Note: the PDK is modified. The flow below ran on ASAP7 with modified .lib files, in which the cells' delays, pin capacitances and power were randomly rescaled. The results are therefore not those of the original ASAP7. The other PDK files (.lef, .gds, wire RC) are unchanged.

--- config.mk ---
export PLATFORM = asap7
export DESIGN_NAME = note_sequencer_flat
export DESIGN_NICKNAME = d
export VERILOG_FILES = /design/src/rtl/note_sequencer_if.sv /design/src/rtl/note_sequencer.sv /design/src/flat_wrapper.sv
export SDC_FILE = /design/constraint.sdc
export NUM_CORES = 1
export LEC_CHECK = 0
export ABC_CLOCK_PERIOD_IN_PS = 560
export BUFFER_PORTS_ARGS = -buffer_cell BUFx4_ASAP7_75t_R
export CAP_MARGIN = 15
export CORE_MARGIN = 1
export CORE_UTILIZATION = 45
export CORNER = TC
export DETAILED_ROUTE_END_ITERATION = 8
export PLACE_DENSITY = 0.79
export SYNTH_ARGS = -nofsm -noshare
export SYNTH_HDL_FRONTEND = slang
export SYNTH_SLANG_ARGS = --single-unit
export TC_NLDM_LIB_FILES = /design/modified/asap7sc7p5t_AO_RVT_TT_nldm_211120.lib /design/modified/asap7sc7p5t_INVBUF_RVT_TT_nldm_220122.lib /design/modified/asap7sc7p5t_OA_RVT_TT_nldm_211120.lib /design/modified/asap7sc7p5t_SIMPLE_RVT_TT_nldm_211120.lib /design/modified/asap7sc7p5t_SEQ_RVT_TT_nldm_220123.lib
--- constraint.sdc ---
# times in ps, capacitances in fF
create_clock -name clk -period 560 [get_ports clk]
set_input_delay 112 -clock clk [delete_from_list [all_inputs] [get_ports clk]]
set_output_delay 112 -clock clk [all_outputs]
set_load 1 [all_outputs]
--- src/rtl/note_sequencer_if.sv ---
// Song-ROM / buzzer bundle for the auto-play note sequencer.
// The sequencer takes the slave side; the controller, ROM and buzzer take the master side.
interface note_sequencer_if #(
    parameter int ADDR_W = 6
);
    logic              start;
    logic              stop;
    logic              pause;
    logic [ADDR_W-1:0] mem_addr;
    logic [11:0]       mem_data;
    logic [17:0]       freq;
    logic              tone_en;
    logic              busy;
    logic              done;
    logic [5:0]        cur_note;

    modport slave (
        input  start, stop, pause, mem_data,
        output mem_addr, freq, tone_en, busy, done, cur_note
    );

    modport master (
        output start, stop, pause, mem_data,
        input  mem_addr, freq, tone_en, busy, done, cur_note
    );
endinterface

--- src/rtl/note_sequencer.sv ---
// Auto-play controller: walks the song ROM, times each note and gap, and drives the
// buzzer half-period. All outputs are registered.
module note_sequencer #(
    parameter int CLK_HZ     = 100_000_000,
    parameter int BEAT_TICKS = 25_000_000,
    parameter int GAP_TICKS  = 2_500_000,
    parameter int ADDR_W     = 6
) (
    input  logic            clk,
    input  logic            rst,
    note_sequencer_if.slave bus
);
    localparam longint MAX_PLAY  = 15 * longint'(BEAT_TICKS);
    localparam longint MAX_TICKS = (MAX_PLAY > longint'(GAP_TICKS)) ? MAX_PLAY : longint'(GAP_TICKS);
    localparam int     TIMER_W   = $clog2(MAX_TICKS + 1);
    localparam logic [TIMER_W-1:0] GAP_LOAD = TIMER_W'((GAP_TICKS > 0) ? GAP_TICKS - 1 : 0);
    localparam logic [5:0] END_CODE = 6'd63;

    typedef enum logic [2:0] {S_IDLE, S_FETCH, S_DECODE, S_PLAY, S_GAP, S_DONE} state_t;

    // Half-period count for a note code; codes 1..21 are C..B over octaves 4..6.
    function automatic logic [17:0] half_period(input int code);
        int  oct;
        int  step;
        int  semis;
        real ratio;
        real f;
        if (code < 1 || code > 21) return 18'd0;
        oct  = (code - 1) / 7;
        step = (code - 1) % 7;
        case (step)
            0:       semis = -9;
            1:       semis = -7;
            2:       semis = -5;
            3:       semis = -4;
            4:       semis = -2;
            5:       semis = 0;
            default: semis = 2;
        endcase
        semis = semis + 12 * oct;
        ratio = 1.0;
        for (int i = 0; i < semis; i++) ratio = ratio * 1.0594630943592953;
        for (int i = 0; i > semis; i--) ratio = ratio / 1.0594630943592953;
        f = 440.0 * ratio;
        return 18'($rtoi($itor(CLK_HZ) / (2.0 * f) + 0.5) - 1);
    endfunction

    logic [17:0]        pitch_lut [64];
    logic [TIMER_W-1:0] beat_lut  [16];

    for (genvar g = 0; g < 64; g++) begin : g_pitch
        localparam logic [17:0] HP = half_period(g);
        assign pitch_lut[g] = HP;
    end

    // Timer loads hold duration-1 so PLAY lasts exactly beats*BEAT_TICKS cycles.
    for (genvar g = 0; g < 16; g++) begin : g_beat
        localparam longint TICKS = longint'((g == 0) ? 1 : g) * longint'(BEAT_TICKS) - 1;
        assign beat_lut[g] = TIMER_W'(TICKS);
    end

    state_t             state_q, state_d;
    logic [ADDR_W-1:0]  mem_addr_q, mem_addr_d;
    logic [TIMER_W-1:0] timer_q, timer_d;
    logic [5:0]         code_q, code_d;
    logic [17:0]        freq_q, freq_d;
    logic               tone_en_q, tone_en_d;
    logic               busy_q, busy_d;
    logic               done_q, done_d;
    logic [5:0]         cur_note_q, cur_note_d;
    logic               advance;
    logic               play_next;

    always_comb begin
        state_d    = state_q;
        mem_addr_d = mem_addr_q;
        timer_d    = timer_q;
        code_d     = code_q;
        advance    = 1'b0;

        case (state_q)
            S_IDLE: begin
                if (bus.start) begin
                    state_d    = S_FETCH;
                    mem_addr_d = '0;
                end
            end
            S_FETCH: state_d = S_DECODE;
            S_DECODE: begin
                if (bus.mem_data[11:6] == END_CODE) begin
                    state_d    = S_DONE;
                    mem_addr_d = '0;
                end else begin
                    code_d  = bus.mem_data[11:6];
                    timer_d = beat_lut[bus.mem_data[5:2]];
                    state_d = S_PLAY;
                end
            end
            S_PLAY: begin
                if (!bus.pause) begin
                    if (timer_q != '0) begin
                        timer_d = timer_q - TIMER_W'(1);
                    end else if (GAP_TICKS > 0) begin
                        state_d = S_GAP;
                        timer_d = GAP_LOAD;
                    end else begin
                        advance = 1'b1;
                    end
                end
            end
            S_GAP: begin
                if (!bus.pause) begin
                    if (timer_q != '0) timer_d = timer_q - TIMER_W'(1);
                    else               advance = 1'b1;
                end
            end
            S_DONE:  state_d = S_IDLE;
            default: state_d = S_IDLE;
        endcase

        // The song ends at the last ROM slot instead of wrapping to address 0.
        if (advance) begin
            if (mem_addr_q == '1) begin
                state_d    = S_DONE;
                mem_addr_d = '0;
            end else begin
                state_d    = S_FETCH;
                mem_addr_d = mem_addr_q + ADDR_W'(1);
            end
        end

        if (bus.stop) begin
            state_d    = S_IDLE;
            mem_addr_d = '0;
        end

        play_next  = (state_d == S_PLAY);
        freq_d     = play_next ? pitch_lut[code_d] : 18'd0;
        tone_en_d  = play_next && (code_d >= 6'd1) && (code_d <= 6'd21) && !bus.pause;
        busy_d     = (state_d != S_IDLE);
        done_d     = (state_d == S_DONE);
        cur_note_d = play_next ? code_d : 6'd0;
    end

    always_ff @(posedge clk) begin
        if (rst) begin
            state_q    <= S_IDLE;
            mem_addr_q <= '0;
            freq_q     <= '0;
            tone_en_q  <= 1'b0;
            busy_q     <= 1'b0;
            done_q     <= 1'b0;
            cur_note_q <= '0;
        end else begin
            state_q    <= state_d;
            mem_addr_q <= mem_addr_d;
            freq_q     <= freq_d;
            tone_en_q  <= tone_en_d;
            busy_q     <= busy_d;
            done_q     <= done_d;
            cur_note_q <= cur_note_d;
        end
    end

    // Timer and latched code are only meaningful once the FSM has loaded them.
    always_ff @(posedge clk) begin
        timer_q <= timer_d;
        code_q  <= code_d;
    end

    assign bus.mem_addr = mem_addr_q;
    assign bus.freq     = freq_q;
    assign bus.tone_en  = tone_en_q;
    assign bus.busy     = busy_q;
    assign bus.done     = done_q;
    assign bus.cur_note = cur_note_q;
endmodule
--- src/flat_wrapper.sv ---
// flat-port wrapper written by rule: the top's interface ports become plain ports
module note_sequencer_flat 
#(
    parameter int CLK_HZ     = 100_000_000,
    parameter int BEAT_TICKS = 25_000_000,
    parameter int GAP_TICKS  = 2_500_000,
    parameter int ADDR_W     = 6
)
  (clk, rst, bus_start, bus_stop, bus_pause, bus_mem_data, bus_mem_addr, bus_freq, bus_tone_en, bus_busy, bus_done, bus_cur_note);
  note_sequencer_if #(.ADDR_W(ADDR_W)) bus_i ();
  input  logic clk;
  input  logic rst;
  input wire logic [$bits(bus_i.start)-1:0] bus_start;
  input wire logic [$bits(bus_i.stop)-1:0] bus_stop;
  input wire logic [$bits(bus_i.pause)-1:0] bus_pause;
  input wire logic [$bits(bus_i.mem_data)-1:0] bus_mem_data;
  output wire logic [$bits(bus_i.mem_addr)-1:0] bus_mem_addr;
  output wire logic [$bits(bus_i.freq)-1:0] bus_freq;
  output wire logic [$bits(bus_i.tone_en)-1:0] bus_tone_en;
  output wire logic [$bits(bus_i.busy)-1:0] bus_busy;
  output wire logic [$bits(bus_i.done)-1:0] bus_done;
  output wire logic [$bits(bus_i.cur_note)-1:0] bus_cur_note;
  assign bus_i.start = bus_start;
  assign bus_i.stop = bus_stop;
  assign bus_i.pause = bus_pause;
  assign bus_i.mem_data = bus_mem_data;
  assign bus_mem_addr = bus_i.mem_addr;
  assign bus_freq = bus_i.freq;
  assign bus_tone_en = bus_i.tone_en;
  assign bus_busy = bus_i.busy;
  assign bus_done = bus_i.done;
  assign bus_cur_note = bus_i.cur_note;
  note_sequencer #(.CLK_HZ(CLK_HZ), .BEAT_TICKS(BEAT_TICKS), .GAP_TICKS(GAP_TICKS), .ADDR_W(ADDR_W)) u_core (.clk(clk), .rst(rst), .bus(bus_i));
endmodule
--- asap7_excerpts/config.mk ---
# From asap7/config.mk (excerpt)
# A value set with ?= is a default, which the design's own settings replace.
export DONT_USE_CELLS          = *x1p*_ASAP7* *xp*_ASAP7*
export DONT_USE_CELLS          += SDF* ICG*
export PLACE_DENSITY ?= 0.60
export MIN_ROUTING_LAYER       ?= M2
export MIN_CLK_ROUTING_LAYER   ?= M4
export MAX_ROUTING_LAYER       ?= M7
--- asap7_excerpts/tech.lef ---
# From asap7/lef/asap7_tech_1x_201209.lef (excerpt)
LAYER M2
  TYPE ROUTING ;
  DIRECTION HORIZONTAL ;
  WIDTH 0.018 ;
  PITCH 0.045 0.036 ;
END M2
LAYER M3
  TYPE ROUTING ;
  DIRECTION VERTICAL ;
  PITCH 0.036 ;
  WIDTH 0.018 ;
END M3
LAYER M4
  TYPE ROUTING ;
  DIRECTION HORIZONTAL ;
  PITCH 0.048 ;
  WIDTH 0.024 ;
END M4
LAYER M5
  TYPE ROUTING ;
  DIRECTION VERTICAL ;
  PITCH 0.048 ;
  WIDTH 0.024 ;
END M5
LAYER M6
  TYPE ROUTING ;
  DIRECTION HORIZONTAL ;
  PITCH 0.064 ;
  WIDTH 0.032 ;
END M6
LAYER M7
  TYPE ROUTING ;
  DIRECTION VERTICAL ;
  PITCH 0.064 ;
  WIDTH 0.032 ;
  TYPE ROUTING ;
  DIRECTION VERTICAL ;
END M7
# From asap7/lef/asap7sc7p5t_28_R_1x_220121a.lef (excerpt)
SITE asap7sc7p5t
  CLASS CORE ;
  SIZE 0.054 BY 0.270 ;
END asap7sc7p5t
--- asap7_excerpts/setRC.tcl ---
# From asap7/setRC.tcl (excerpt)
# Resistance in kohm and capacitance in fF, per um of wire. Final timing uses extracted values instead.
set_layer_rc -layer M2 -resistance 4.62311E-02 -capacitance 1.84542E-01
set_layer_rc -layer M3 -resistance 3.63251E-02 -capacitance 1.53955E-01
set_layer_rc -layer M4 -resistance 2.03083E-02 -capacitance 1.89434E-01
set_layer_rc -layer M5 -resistance 1.93005E-02 -capacitance 1.71593E-01
set_layer_rc -layer M6 -resistance 1.18619E-02 -capacitance 1.76146E-01
set_layer_rc -layer M7 -resistance 1.25311E-02 -capacitance 1.47030E-01
set_wire_rc -signal -resistance 3.23151E-02 -capacitance 1.73323E-01
set_wire_rc -clock -resistance 5.13971E-02 -capacitance 1.44549E-01
--- asap7_excerpts/modified/cells.lib ---
/* modified .lib (not the original values) */
/* Excerpt of the modified library that the flow read. Cells: for some kinds of gate, the type with
   the most instances after synthesis of run 1. It also covers part of the worst setup path after
   layout of run 1. Delay tables are given for some arcs of that path, cut to the rows and columns
   near its slews and loads. The other tables are samples, cut to their first index points. Units
   and nominal conditions, the same in each file, are given once. Other cells, attributes and tables
   are omitted. */
/* /design/modified/asap7sc7p5t_AO_RVT_TT_nldm_211120.lib (modified) */
library (asap7sc7p5t_AO_RVT_TT_nldm_211120) {
  delay_model : table_lookup;
  capacitive_load_unit (1,ff);
  leakage_power_unit : "1pW";
  time_unit : "1ps";
  voltage_unit : "1V";
  nom_voltage : 0.7;
  lu_table_template (delay_template_7x7_x1) {
    variable_1 : input_net_transition;
    variable_2 : total_output_net_capacitance;
  }
  cell (AO21x1_ASAP7_75t_R) {
    area : 0.08748;
    leakage_power () {
      value : 88.5731;
    }
    pin (Y) {
      direction : output;
      function : "(A1 * A2) + (B)";
      timing () {
        related_pin : "A2";
        timing_sense : positive_unate;
        timing_type : combinational;
        cell_rise (delay_template_7x7_x1) {
          index_1 ("10, 20, 40");
          index_2 ("0.72, 1.44, 2.88");
          values ( \
            "25.6609, 30.2733, 38.6826", \
            "29.7123, 34.308, 42.7535", \
            "35.3277, 40.0446, 48.7063" \
          );
        }
      }
    }
    pin (A1) {
      direction : input;
      capacitance : 0.505983;
    }
    pin (A2) {
      direction : input;
      capacitance : 0.518718;
    }
    pin (B) {
      direction : input;
      capacitance : 0.519371;
    }
  }
}
/* /design/modified/asap7sc7p5t_INVBUF_RVT_TT_nldm_220122.lib (modified) */
library (asap7sc7p5t_INVBUF_RVT_TT_nldm_211120) {
  lu_table_template (delay_template_7x7_x1) {
    variable_1 : input_net_transition;
    variable_2 : total_output_net_capacitance;
  }
  cell (BUFx2_ASAP7_75t_R) {
    area : 0.0729;
    leakage_power () {
      value : 91.4054;
    }
    pin (Y) {
      direction : output;
      function : "A";
    }
    pin (A) {
      direction : input;
      capacitance : 0.411395;
    }
  }
  cell (BUFx6f_ASAP7_75t_R) {
    area : 0.1458;
    pin (Y) {
      direction : output;
      function : "A";
      timing () {
        related_pin : "A";
        timing_sense : positive_unate;
        timing_type : combinational;
        cell_rise (delay_template_7x7_x1) {
          index_1 ("40, 80");
          index_2 ("2.88, 5.76");
          values ( \
            "45.9612, 50.5747", \
            "58.6036, 63.4336" \
          );
        }
      }
    }
    pin (A) {
      direction : input;
      capacitance : 0.92621;
    }
  }
  cell (INVx1_ASAP7_75t_R) {
    area : 0.04374;
    leakage_power () {
      value : 20.4635;
    }
    pin (Y) {
      direction : output;
      function : "!A";
      timing () {
        related_pin : "A";
        timing_sense : negative_unate;
        timing_type : combinational;
        cell_rise (delay_template_7x7_x1) {
          index_1 ("5, 10");
          index_2 ("0.72, 1.44");
          values ( \
            "7.25251, 10.3333", \
            "9.13433, 12.1967" \
          );
        }
      }
    }
    pin (A) {
      direction : input;
      capacitance : 0.446348;
    }
  }
}
/* /design/modified/asap7sc7p5t_OA_RVT_TT_nldm_211120.lib (modified) */
library (asap7sc7p5t_OA_RVT_TT_nldm_211120) {
  lu_table_template (delay_template_7x7_x1) {
    variable_1 : input_net_transition;
    variable_2 : total_output_net_capacitance;
  }
  power_lut_template (power_template_7x7_x1) {
    variable_1 : input_transition_time;
    variable_2 : total_output_net_capacitance;
  }
  cell (OA21x2_ASAP7_75t_R) {
    area : 0.10206;
    leakage_power () {
      value : 76.4635;
    }
    pin (Y) {
      direction : output;
      function : "(A1 * B) + (A2 * B)";
      timing () {
        related_pin : "A1";
        timing_sense : positive_unate;
        timing_type : combinational;
        cell_rise (delay_template_7x7_x1) {
          index_1 ("5, 10, 20");
          index_2 ("1.44, 2.88, 5.76");
          values ( \
            "21.8763, 25.7012, 32.3399", \
            "23.4537, 27.276, 33.9065", \
            "26.8869, 30.6512, 37.2934" \
          );
        }
      }
      internal_power () {
        related_pin : "B";
        when : "(!A1 * A2)";
        rise_power (power_template_7x7_x1) {
          index_1 ("5, 10");
          index_2 ("1.44, 2.88, 5.76");
          values ( \
            "0.111561, 0.116952, 0.122422", \
            "0.109182, 0.114411, 0.120021" \
          );
        }
      }
    }
    pin (A1) {
      direction : input;
      capacitance : 0.493669;
    }
    pin (A2) {
      direction : input;
      capacitance : 0.520553;
    }
    pin (B) {
      direction : input;
      capacitance : 0.509662;
    }
  }
}
/* /design/modified/asap7sc7p5t_SIMPLE_RVT_TT_nldm_211120.lib (modified) */
library (asap7sc7p5t_SIMPLE_RVT_TT_nldm_211120) {
  lu_table_template (delay_template_7x7_x1) {
    variable_1 : input_net_transition;
    variable_2 : total_output_net_capacitance;
  }
  power_lut_template (power_template_7x7_x1) {
    variable_1 : input_transition_time;
    variable_2 : total_output_net_capacitance;
  }
  cell (AND3x1_ASAP7_75t_R) {
    area : 0.08748;
    leakage_power () {
      value : 41.3116;
    }
    pin (Y) {
      direction : output;
      function : "(A * B * C)";
      timing () {
        related_pin : "C";
        timing_sense : positive_unate;
        timing_type : combinational;
        cell_rise (delay_template_7x7_x1) {
          index_1 ("40, 80");
          index_2 ("0.72, 1.44");
          values ( \
            "45.1428, 51.1084", \
            "52.0762, 58.1669" \
          );
        }
      }
      internal_power () {
        related_pin : "C";
        rise_power (power_template_7x7_x1) {
          index_1 ("5, 10");
          index_2 ("0.72, 1.44");
          values ( \
            "0.0749968, 0.0782683", \
            "0.0725306, 0.0756522" \
          );
        }
      }
    }
    pin (A) {
      direction : input;
      capacitance : 0.566165;
    }
    pin (B) {
      direction : input;
      capacitance : 0.530894;
    }
    pin (C) {
      direction : input;
      capacitance : 0.530198;
    }
  }
  cell (AND4x2_ASAP7_75t_R) {
    area : 0.11664;
    pin (Y) {
      direction : output;
      function : "(A * B * C * D)";
      timing () {
        related_pin : "C";
        timing_sense : positive_unate;
        timing_type : combinational;
        cell_rise (delay_template_7x7_x1) {
          index_1 ("10, 20, 40, 80");
          index_2 ("2.88, 5.76, 11.52");
          values ( \
            "64.2503, 76.2264, 96.5629", \
            "67.1213, 79.1255, 99.4427", \
            "72.5946, 84.5032, 104.858", \
            "81.893, 94.1848, 114.777" \
          );
        }
      }
    }
    pin (A) {
      direction : input;
      capacitance : 0.570338;
    }
    pin (B) {
      direction : input;
      capacitance : 0.529109;
    }
    pin (C) {
      direction : input;
      capacitance : 0.526736;
    }
    pin (D) {
      direction : input;
      capacitance : 0.543183;
    }
  }
  cell (MAJx2_ASAP7_75t_R) {
    area : 0.13122;
    leakage_power () {
      value : 88.4885;
    }
    pin (Y) {
      direction : output;
      function : "(A * B) + (A * C) + (B * C)";
      timing () {
        related_pin : "A";
        timing_sense : positive_unate;
        timing_type : combinational;
        cell_rise (delay_template_7x7_x1) {
          index_1 ("5, 10, 20");
          index_2 ("1.44, 2.88");
          values ( \
            "32.0556, 37.7437", \
            "34.2376, 39.9145", \
            "39.0225, 44.6771" \
          );
        }
      }
    }
    pin (A) {
      direction : input;
      capacitance : 0.460166;
    }
    pin (B) {
      direction : input;
      capacitance : 0.868337;
    }
    pin (C) {
      direction : input;
      capacitance : 0.738438;
    }
  }
  cell (NAND2x1_ASAP7_75t_R) {
    area : 0.08748;
    leakage_power () {
      value : 69.339;
    }
    pin (Y) {
      direction : output;
      function : "(!A) + (!B)";
      timing () {
        related_pin : "A";
        timing_sense : negative_unate;
        timing_type : combinational;
        cell_rise (delay_template_7x7_x1) {
          index_1 ("5, 10");
          index_2 ("0.72, 1.44");
          values ( \
            "15.2543, 19.6117", \
            "17.776, 22.2764" \
          );
        }
      }
    }
    pin (A) {
      direction : input;
      capacitance : 0.821852;
    }
    pin (B) {
      direction : input;
      capacitance : 0.821975;
    }
  }
  cell (NOR2x1_ASAP7_75t_R) {
    area : 0.08748;
    leakage_power () {
      value : 29.5426;
    }
    pin (Y) {
      direction : output;
      function : "(!A * !B)";
      timing () {
        related_pin : "A";
        timing_sense : negative_unate;
        timing_type : combinational;
        cell_rise (delay_template_7x7_x1) {
          index_1 ("5, 10");
          index_2 ("0.72, 1.44");
          values ( \
            "15.3836, 20.0341", \
            "17.8759, 22.563" \
          );
        }
      }
    }
    pin (A) {
      direction : input;
      capacitance : 0.831129;
    }
    pin (B) {
      direction : input;
      capacitance : 0.844259;
    }
  }
  cell (OR3x1_ASAP7_75t_R) {
    area : 0.08748;
    leakage_power () {
      value : 44.4539;
    }
    pin (Y) {
      direction : output;
      function : "(A) + (B) + (C)";
      timing () {
        related_pin : "A";
        timing_sense : positive_unate;
        timing_type : combinational;
        cell_rise (delay_template_7x7_x1) {
          index_1 ("5, 10, 20");
          index_2 ("0.72, 1.44, 2.88");
          values ( \
            "19.1588, 23.5656, 31.9402", \
            "21.5718, 25.9703, 34.3581", \
            "25.7118, 30.1209, 38.518" \
          );
        }
      }
    }
    pin (A) {
      direction : input;
      capacitance : 0.579679;
    }
    pin (B) {
      direction : input;
      capacitance : 0.542001;
    }
    pin (C) {
      direction : input;
      capacitance : 0.542281;
    }
  }
  cell (XNOR2x2_ASAP7_75t_R) {
    area : 0.16038;
    leakage_power () {
      value : 111.172;
    }
    pin (Y) {
      direction : output;
      function : "(A * B) + (!A * !B)";
      timing () {
        related_pin : "A";
        timing_sense : positive_unate;
        timing_type : combinational;
        when : "B";
        cell_rise (delay_template_7x7_x1) {
          index_1 ("5, 10");
          index_2 ("1.44, 2.88, 5.76");
          values ( \
            "39.9959, 46.7458, 58.3375", \
            "42.1047, 48.8538, 60.4478" \
          );
        }
      }
    }
    pin (A) {
      direction : input;
      capacitance : 1.03101;
    }
    pin (B) {
      direction : input;
      capacitance : 0.996769;
    }
  }
}
/* /design/modified/asap7sc7p5t_SEQ_RVT_TT_nldm_220123.lib (modified) */
library (asap7sc7p5t_SEQ_RVT_TT_nldm_220123) {
  lu_table_template (delay_template_7x7) {
    variable_1 : input_net_transition;
    variable_2 : total_output_net_capacitance;
  }
  power_lut_template (passive_power_template_7x1) {
    variable_1 : input_transition_time;
  }
  cell (DFFHQNx1_ASAP7_75t_R) {
    area : 0.2916;
    leakage_power () {
      value : 160.816;
    }
    pin (QN) {
      direction : output;
      function : "IQN";
      timing () {
        related_pin : "CLK";
        timing_sense : non_unate;
        timing_type : rising_edge;
        cell_rise (delay_template_7x7) {
          index_1 ("40, 80");
          index_2 ("2.88, 5.76, 11.52");
          values ( \
            "119.162, 141.776, 181.978", \
            "131.798, 154.42, 194.613" \
          );
        }
      }
    }
    pin (CLK) {
      direction : input;
      capacitance : 0.389284;
      internal_power () {
        when : "(!D * !QN)";
        fall_power (passive_power_template_7x1) {
          index_1 ("5, 10, 20");
          values ( \
            "0.441854, 0.439212, 0.43467" \
          );
        }
      }
    }
    pin (D) {
      direction : input;
      capacitance : 0.458234;
    }
    ff (IQN,IQNN) {
      clocked_on : "CLK";
      next_state : "!D";
    }
  }
}
(results with the modified .lib)
* The excerpt's cells in the synthesized netlist of run 1
** Cells by type
- DFFHQNx1 :: count 71, area of all instances 20.704 µm²
- INVx1 :: count 68, area of all instances 2.974 µm²
- OA21x2 :: count 49, area of all instances 5.001 µm²
- AND3x1 :: count 45, area of all instances 3.937 µm²
- AO21x1 :: count 45, area of all instances 3.937 µm²
- BUFx2 :: count 34, area of all instances 2.479 µm²
- NAND2x1 :: count 31, area of all instances 2.712 µm²
- OR3x1 :: count 18, area of all instances 1.575 µm²
- NOR2x1 :: count 13, area of all instances 1.137 µm²
- BUFx6f :: count 5, area of all instances 0.729 µm²
- XNOR2x2 :: count 4, area of all instances 0.642 µm²
- MAJx2 :: count 2, area of all instances 0.262 µm²
- AND4x2 :: count 1, area of all instances 0.117 µm²
- types not in the excerpt (21) :: count 175, area of all instances 20.995 µm²
- all cells :: count 561, area of all instances 67.199 µm²

* Slew, load and delay along the final worst setup path of run 1
With extracted wires. A load is pins plus wire; the timer also models wire resistance, so a delay can differ from the table's value at that load.
** Start of the path
- Kind :: register -> register
- Clock arrival at the launching flip-flop :: 123.4 ps
** Arc by arc
- DFFHQNx1 :: pins CLK -> QN, transitions rise -> rise, wire delay to the input 0.0 ps, input slew 40.6 ps, fanout 4, load capacitance 4.01 fF, cell delay 128.0 ps, arrival at the output 251.4 ps
- AND5x2 :: pins A -> Y, transitions rise -> rise, wire delay to the input 0.4 ps, input slew 81.1 ps, fanout 4, load capacitance 3.04 fF, cell delay 78.8 ps, arrival at the output 330.7 ps
- AND4x2 :: pins C -> Y, transitions rise -> rise, wire delay to the input 0.3 ps, input slew 37.8 ps, fanout 6, load capacitance 5.93 fF, cell delay 84.1 ps, arrival at the output 415.1 ps
- BUFx6f :: pins A -> Y, transitions rise -> rise, wire delay to the input 0.4 ps, input slew 58.4 ps, fanout 5, load capacitance 4.45 fF, cell delay 54.2 ps, arrival at the output 469.7 ps
- AND2x2 :: pins B -> Y, transitions rise -> rise, wire delay to the input 0.3 ps, input slew 23.4 ps, fanout 9, load capacitance 7.35 fF, cell delay 59.1 ps, arrival at the output 529.2 ps
- AND3x1 :: pins C -> Y, transitions rise -> rise, wire delay to the input 0.8 ps, input slew 59.8 ps, fanout 2, load capacitance 1.32 fF, cell delay 53.6 ps, arrival at the output 583.6 ps
- AO21x1 :: pins A2 -> Y, transitions rise -> rise, wire delay to the input 0.1 ps, input slew 29.0 ps, fanout 1, load capacitance 0.45 fF, cell delay 30.5 ps, arrival at the output 614.1 ps
- AO22x1 :: pins A2 -> Y, transitions rise -> rise, wire delay to the input 0.0 ps, input slew 14.3 ps, fanout 1, load capacitance 0.55 fF, cell delay 32.9 ps, arrival at the output 647.0 ps
** End of the path
- Data arrival time :: 647.1 ps
- Data required time :: 661.3 ps
- Setup slack :: 14.3 ps

(results with the modified .lib)
==> out/qor.csv, run 1 <==
metric,value,unit
peakVddDrop,2060,uV
fin_crit_sh,97.5,%
dp_hpwl,965,microns
layout.nets,630,
maxSlewViolCount,0,
synthCells,561,
yosys.area.top_type,DFFHQNx1,
vias_per_cell,7.52,
post-route-util,54.7,%
cp-end-kind,register,
arrival,647,ps
drive_gt1_share,37.5,%
cts_root_buffer,BUFx4,
clk_latency,124,ps
m4_length,123,microns
ys_top_cells_by_count,"DFFHQNx1, INVx1, OA21x2",
yosysTopAreaCellShare,30.8,%
drtIter0Drc,220,
dr.pass1.iters,4,
pwr_density_cell,6380,nW/um^2
m3_length,665,microns
hold_violations,0,
period_needed,546,ps
r2r-end,u_core.timer_q[18],
place.port_buffers,47,
skew,7.52,ps
path_max_fanout,9,
grt_usage,8.29,%
regToRegStartpoint,u_core.timer_q[9],
m2_length,510,microns
min_from,bus_pause,
path_class,reg2reg,
synth_fp_nets,578,
netlist_area,67.2,sq um
status,completed,
drc,0,
rsz0062_at_grt,false,
synth_simple_gate_area_share,26.1,%
ios,50,
synthAdderAreaFrac,0.391,%
cts_buffers,9,
whs_path_depth,3,
die-area,202,sq um
grt_pass1_wl,2.19,mm
start_kind,register,
cts_tree,done,
p_leak,46.5,nW
min_to,u_core.bus.tone_en,
synth_cell_type_count,34,
synth_most_common_cell,DFFHQNx1,
grt-ovfl-total,0,
ys.flop_type,DFFHQNx1,
clk_pin_slew_worst_paths,41,ps
avgSynthCellArea,0.120,sq um
area_growth,17.6,%
tightest_slew,158,ps
yosys_warnings,1,
wl_per_cell,1.89,microns
finalWeightedCongestion,0.551,
nFillCells,709,
max_freq,1830,MHz
clk_path_buf_depth,2,
synthArstFlopShare,0,%
vias,5312,
diodes,0,
wl,1.33,mm
grt_pass1_vias,4842,
num_rows,44,
h-tree-depth,3,
dieHeight,14.2,microns
grt_max_degree,25,
synth_seq_area_share,30.8,%
synth-compound-area-share,31.1,%
hold_path.class,in2reg,
core_area,144,sq um
synth-seq-cells,71,
postRouteAntennaNets,0,
power,0.504,mW
clock_sinks,71,
cp.required,661,ps
reg2reg_depth,7,
finalSetupViolations,0,
max_slew_margin,50.8,%
synth_comb_area_leader,compound AO/OA/AOI/OAI gates,
maxCapViolCount,0,
die_w,14.2,microns
start_util,46.6,%
synth_xor_area_share,1.43,%
yosys-top-cells-area,"DFFHQNx1, OA21x2, AND3x1, AO21x1, AND2x2",
r2r_slack,14,ps
placed cells by master (no fill, tap or decap), types with 10 or more instances in the layout:
| cell type | instances |
|---|---|
| AND4x1 | 24 |
| BUFx6f | 39 |
| OAI21x1 | 10 |
| OA21x2 | 49 |
| DFFHQNx1 | 71 |
| AND3x1 | 45 |
| AO21x1 | 45 |
| INVx1 | 68 |
| NOR2x1 | 13 |
| BUFx4 | 56 |
| OAI22x1 | 11 |
| AOI21x1 | 14 |
| OA211x2 | 10 |
| OR3x1 | 18 |
| AND2x2 | 36 |
| NAND2x1 | 30 |
cells by family (layout without fill, tap and decap cells):
group | count (synthesis) | count (layout)
DFF | 71 | 71
AOI/OAI and AO/OA | 180 | 180
and+or+nand+nor | 188 | 188
buffers and inverters | 114 | 171
xor gates and xnor gates | 6 | 6
adders and majority gates | 2 | 2
registers in the layout, summed over array words and instances, names as in the netlist:
register / count
u_core.bus.tone_en: 1
u_core.bus.mem_addr: 6
u_core.state_q: 3
u_core.bus.done: 1
u_core.code_q: 6
u_core.bus.freq: 18
u_core.timer_q: 29
u_core.bus.busy: 1
u_core.bus.cur_note: 6
per-layer routing:
layer | part of all wire [%] | GRT usage [%] | vias to the layer above
M6 | 0 | 0 | 0
M1 | - | - | 2084
M2 | 38 | 18.9 | 2866
M4 | 9.2 | 2.13 | 35
M5 | 2.5 | 2.72 | 0
M3 | 50 | 16.5 | 327
M7 | 0 | 0 | -
per-stage QoR:
step	hold slack, ps	setup WS, ps	TNS [ps]	instances	cell area, sq um
floorplan	79.2	1.52	0	561	67.2
finish	47.9	14.3	0	706	79.0
global route	37.8	4.83	0	706	79.0
detailed placement	82.6	-27.1	-294	688	76.3
global placement	82.2	-18.4	-172	688	76.3
CTS	42.0	3.91	0	705	78.6
layout make-up:
cell class / instances / area, sq um / share of cell area [%]
clock buffers: 12 / 1.87 / 2.36
flip-flops and latches: 71 / 20.7 / 26.2
well taps: 88 / 2.57 / 3.25
clock inverters: 4 / 0.321 / 0.406
multi-input cells: 376 / 40.0 / 50.6
inverters: 68 / 2.97 / 3.76
repair buffers: 87 / 10.6 / 13.4
timing repair:
item | in CTS | in global routing
cloned | 1 | 0
endpoints found under the setup margin | 25 | 24
pin swaps | 0 | 1
hold buffers | 0 | 0
endpoints found under the hold margin | 0 | 0
setup buffers | 0 | 1
gates resized for setup | 3 | 4
worst max-delay path by stage:
stage	from	to	slack [ps]	depth (start not counted)
floorplan	u_core.timer_q[0]	u_core.bus.freq[13]	2	10
global placement	u_core.timer_q[9]	u_core.bus.freq[0]	-18	7
detailed placement	u_core.timer_q[9]	u_core.bus.freq[0]	-27	7
CTS	u_core.timer_q[20]	u_core.bus.mem_addr[1]	4	7
global route	u_core.timer_q[4]	u_core.bus.freq[0]	5	7
finish	u_core.timer_q[9]	u_core.timer_q[18]	14	7
worst max-delay path: stages, from the launching register on:
cell and delay, ps:
DFFHQNx1 128, AND5x2 79, AND4x2 84, BUFx6f 54
AND2x2 59, AND3x1 54, AO21x1 30, AO22x1 33
report_power, final:
group	internal, mW	switching, mW	leakage (nW)	total, mW
sequential	0.146	0.0191	11.1	0.165
clock	0.0740	0.0480	1.87	0.122
combinational	0.109	0.108	33.5	0.217
No activity file was read; power rests on OpenSTA's default activity.
==> inputs of run 2 (changes only) <==
ABC_AREA = 1   (was default)
(results with the modified .lib)
==> run 2 against run 1 <==
Effect of this change: critical path depth rose by 3; core utilization up 0.57 points; die area rose by 1.8%; flip-flop and latch count stayed put; clock-buffer cell count increased by 1; clock skew fell by 0.45 ps; cell count up 12%; synthesized area rose by 2.1%.
==> out/qor.csv, run 2 <==
metric,value,unit
maxCapViolCount,0,
clkPwrFrac,24.5,%
arrival,667,ps
wl,1.29,mm
yosys.area.top_type,DFFHQNx1,
seqPwrFrac,31.5,%
clock_sinks,71,
clk_pin_slew_worst_paths,41,ps
drtIter0Drc,72,
max_freq,1830,MHz
die_w,14.3,microns
die-area,206,sq um
largest-register,u_core.timer_q,
h-tree-depth,3,
yosysTopAreaCellShare,30.2,%
avgSynthCellArea,0.112,sq um
synth_most_common_cell,INVx1,
pwr_density_cell,6300,nW/um^2
diodes,0,
grt_max_degree,21,
start_kind,register,
finalWeightedCongestion,0.546,
register_area,20.7,sq um
cts_tree,done,
dieHeight,14.3,microns
layout_common_cells,"INVx1, NAND2x1, DFFHQNx1",
synth_seq_area_share,30.2,%
vias_per_cell,6.39,
cp-endpoint,u_core.bus.freq[16],
hold_violations,0,
finalSetupViolations,0,
power,0.522,mW
whs_path_depth,2,
place.port_buffers,47,
cts_buffers,9,
cp-end-kind,register,
peakVddDrop,2070,uV
path_max_fanout,7,
switching_power,0.195,mW
cts_root_buffer,BUFx4,
num_rows,45,
status,completed,
stdcell_area,82.7,sq um
core_area,150,sq um
skew,7.08,ps
ios,50,
synth-seq-cells,71,
r2r-end,u_core.bus.freq[16],
combPwrFrac,44.0,%
tightest_slew,105,ps
synthCells,615,
dpl_cell_area,79.0,sq um
path_class,reg2reg,
final_common_cell,INVx1,
vias,5051,
rsz0062_at_grt,true,
regToRegStartpoint,u_core.timer_q[6],
synthArstFlopShare,0,%
multi_input_area,40.4,sq um
clk_path_buf_depth,2,
grt-ovfl-total,0,
postRouteAntennaNets,0,
largest_reg_flops,29,
synth_cell_type_count,32,
wl_per_cell,1.63,microns
nFillCells,731,
r2r_slack,12,ps
dr.pass1.iters,4,
reg2reg_depth,10,
yosys-top-cells-area,"DFFHQNx1, NAND2x1, OAI21x1, NOR2x1, INVx1",
grt_pass1_vias,4822,
fin_crit_sh,97.8,%
grt_usage,7.68,%
period_needed,548,ps
cp.required,679,ps
drive_gt1_share,23.8,%
switching_share,37.3,%
synth_fp_nets,632,
max_slew_margin,67.1,%
clk_latency,124,ps
hold_path.class,in2reg,
grt_pass1_wl,2.11,mm
layout.nets,713,
ys.flop_type,DFFHQNx1,
start_util,45.8,%
drc,0,
maxSlewViolCount,0,
dp_hpwl,982,microns
area_growth,20.6,%
ys_top_cells_by_count,"INVx1, NAND2x1, DFFHQNx1",
post-route-util,55.3,%
critPathLaunch,u_core.timer_q[6],
yosys_warnings,1,
internal-power,0.327,mW
netlist_area,68.6,sq um
p_leak,47.5,nW
run 2: kinds of logic after synthesis:
family,Yosys count,synth area share (%)
xor gates and xnor gates,13,3.04
AOI/OAI and AO/OA,167,26.9
buffers and inverters,155,11.3
and+or+nand+nor,209,28.5
DFF,71,30.2
run 2: worst max-delay path, cell delays in order, from the launching register on:
cell	delay (ps)
DFFHQNx1	116
NAND2x1	45
NOR2x1	37
NAND2x2	46
NOR2x2	35
NAND3x1	40
NOR2x1	38
OAI21x1	40
NOR2x2	62
NAND2x2	51
NOR2x1	28
run 2: layout make-up:
type / instances / area share (%)
inverter: 136 / 7.26
clock buffer: 13 / 2.45
sequential: 71 / 25.0
clock inverter: 3 / 0.300
timing repair buffer: 88 / 13.0
tap: 90 / 3.17
multi-input combinational: 390 / 48.8
run 2: repair_timing:
| item | in CTS | in global routing |
|---|---|---|
| cloned | 0 | 1 |
| pin swaps | 4 | 7 |
| hold buffers | 0 | 0 |
| endpoints found under the setup margin | 11 | 22 |
| setup buffers | 0 | 8 |
| resized for setup | 3 | 3 |
run 2: power groups by stage:
stage	logic (mW)	registers, mW	clock network (mW)
after floorplan	0.169	0.170	0
after global placement	0.218	0.169	0
after detailed placement	0.221	0.170	0
after CTS	0.223	0.165	0.128
after global routing	0.240	0.166	0.133
final	0.230	0.164	0.128
run 2: per-layer routing:
layer,routed length [microns],part of all wire (%),vias to the layer above,track usage (%)
M1,-,-,2092,-
M2,474,37,2672,16.1
M3,668,52,247,16.3
M4,105,8.2,40,2.40
M5,37,2.9,0,2.36
M6,0,0,0,0
M7,0,0,-,0
run 2: through the flow:
stage / cells / setup WS [ps] / setup TNS, ps / hold WS (ps)
after floorplan: 615 / 8.37 / 0 / 81.2
after global placement: 766 / -2.79 / -5.45 / 83.2
after detailed placement: 766 / -7.91 / -25.3 / 83.9
after CTS: 782 / -3.30 / -5.76 / 22.7
after global routing: 791 / -11.5 / -38.7 / 23.0
final: 791 / 12.3 / 0 / 32.4
run 2: how the worst min path moves through the flow:
stage                       startpoint                  to  slack, ps
floorplan           u_core.timer_q[28]  u_core.timer_q[28]         81
global placement    u_core.timer_q[28]  u_core.timer_q[28]         83
detailed placement  u_core.timer_q[28]  u_core.timer_q[28]         84
CTS                   bus_mem_data[11]    u_core.code_q[5]         23
global route          bus_mem_data[11]    u_core.code_q[5]         23
finish                bus_mem_data[11]    u_core.code_q[5]         32
==> inputs of run 3 (changes only) <==
ABC_AREA = default   (was 1)
CELL_PAD_IN_SITES_DETAIL_PLACEMENT = 1   (was default)
CELL_PAD_IN_SITES_GLOBAL_PLACEMENT = 1   (was default)
CORE_UTILIZATION = 43   (was 45)
PLACE_DENSITY = 0.9   (was 0.79)
TNS_END_PERCENT = 50   (was default)
(results with the modified .lib)
==> run 3 against run 2 <==
Effect of this change: die area up 2.2%; critical path depth down 3; cell count down 9.6%; critical endpoint is now u_core.bus.freq[6]; largest power group unchanged.
==> out/qor.csv, run 3 (synthesis results as in run 1) <==
metric,value,unit
skew,8.46,ps
maxCapViolCount,0,
vias,5262,
hold_path.class,in2reg,
crit_chain,BUFx6f > OR3x1 > AO21x2 > NAND2x1 > AND4x2 > BUFx6f > OA21x2,
postRouteAntennaNets,0,
drtIter0Drc,109,
core_area,155,sq um
path_max_fanout,11,
clk_pin_slew_worst_paths,38,ps
grt_usage,8.65,%
final_common_cell,DFFHQNx1,
grt_max_degree,25,
hold_violations,0,
largest-register,u_core.timer_q,
path_class,reg2reg,
place_inst,700,
clk_latency,121,ps
num_rows,46,
ios,50,
cts_tree,done,
grt-ovfl-total,0,
regToRegStartpoint,u_core.state_q[0],
ctsHoldBuffers,0,
worst_path_largest_cell_delay,140,ps
period_needed,546,ps
critPathBufInv,2,
vias_per_cell,7.36,
setup_ws,13.7,ps
wl,1.48,mm
die-area,210,sq um
rsz0062_at_grt,false,
die_w,14.5,microns
dieHeight,14.5,microns
pwr_density_cell,6270,nW/um^2
place.port_buffers,47,
status,completed,
post-route-util,51.3,%
cts_root_buffer,BUFx4,
max_slew_margin,49.9,%
holdWs,52.3,ps
worst_path_most_repeated_cell,BUFx6f,
dpl_cell_area,77.5,sq um
area_growth,18.4,%
layout.nets,636,
finalSetupViolations,0,
max_freq,1830,MHz
fin_crit_sh,97.5,%
drc,0,
diodes,0,
grt_pass1_wl,2.40,mm
tightest_slew,160,ps
dr.pass1.iters,4,
final_cells,715,
arrival,649,ps
cp-end-kind,register,
maxSlewViolCount,0,
wl_per_cell,2.08,microns
start_util,43.4,%
clock_sinks,71,
grt_pass1_vias,5080,
drive_gt1_share,38.2,%
start_kind,register,
critPathSlowestCell,DFFHQNx2,
critPathLaunch,u_core.state_q[0],
peakVddDrop,1880,uV
p_leak,47.0,nW
pre_cts_slack,-27.9,ps
cts_buffers,9,
min_from,bus_pause,
stdcell_area,79.5,sq um
finalWeightedCongestion,0.541,
h-tree-depth,3,
power,0.499,mW
dp_hpwl,1.08,mm
largest_reg_flops,29,
cp.required,662,ps
clk_path_buf_depth,2,
cp_top_family,simple AND/OR/NAND/NOR gates,
tns,0,ps
layout_common_cells,"DFFHQNx1, INVx1, BUFx4",
[run 3: cell types whose count changed in the layout (fill, tap and decap cells not counted), moves of 9 or more]
cell	change
INVx1	-66
OAI21x1	-50
AND2x2	+26
OA21x2	+33
AO32x1	+9
AND4x1	+23
AND3x1	+38
OA31x2	+9
NAND2x1	-48
NOR2x1	-57
XOR2x2	-11
[run 3: path summary, 6_finish.rpt]
path / end / slack [ps] / depth (start not counted)
min reg2reg: u_core.timer_q[28] / 83 / 1
max: u_core.bus.freq[6] / 14 / 7
max reg2reg: u_core.bus.freq[6] / 14 / 7
min: u_core.bus.tone_en / 52 / 3
[run 3: layer usage]
layer,wire length (microns),global-route usage [%],vias to the layer above
M1,-,-,2095
M2,573,19.3,2899
M3,762,18.2,234
M4,121,2.30,34
M5,25,2.03,0
M6,0,0,0
M7,0,0,-
[run 3: area by class of cell]
cell class              count  area [sq um]
multi-input cells         376          39.9
flip-flops and latches     71          20.7
fillers                  1055          75.4
repair buffers             93          11.5
inverters                  68          2.97
well taps                  92          2.68
clock buffers              12          1.55
clock inverters             3         0.219
[run 3: repair_timing]
| action | in CTS | in global routing |
|---|---|---|
| setup buffers | 0 | 0 |
| hold endpoints to repair | 0 | 0 |
| setup endpoints to repair | 15 | 19 |
| resized for setup | 2 | 4 |
[run 3: worst reg2reg max path, delay by kind of cell, from the launching register on]
kind,cells,stage delay [ps]
buffers and inverters,2,129
AO/OA/AOI/OAI,2,81
AND/OR/NAND/NOR,3,178
flip-flops,1,140
[run 3: report_power, final]
part / switching [mW] / internal (mW)
sequential: 0.0176 / 0.146
combinational: 0.113 / 0.120
clock: 0.0454 / 0.0574
total: 0.176 / 0.323
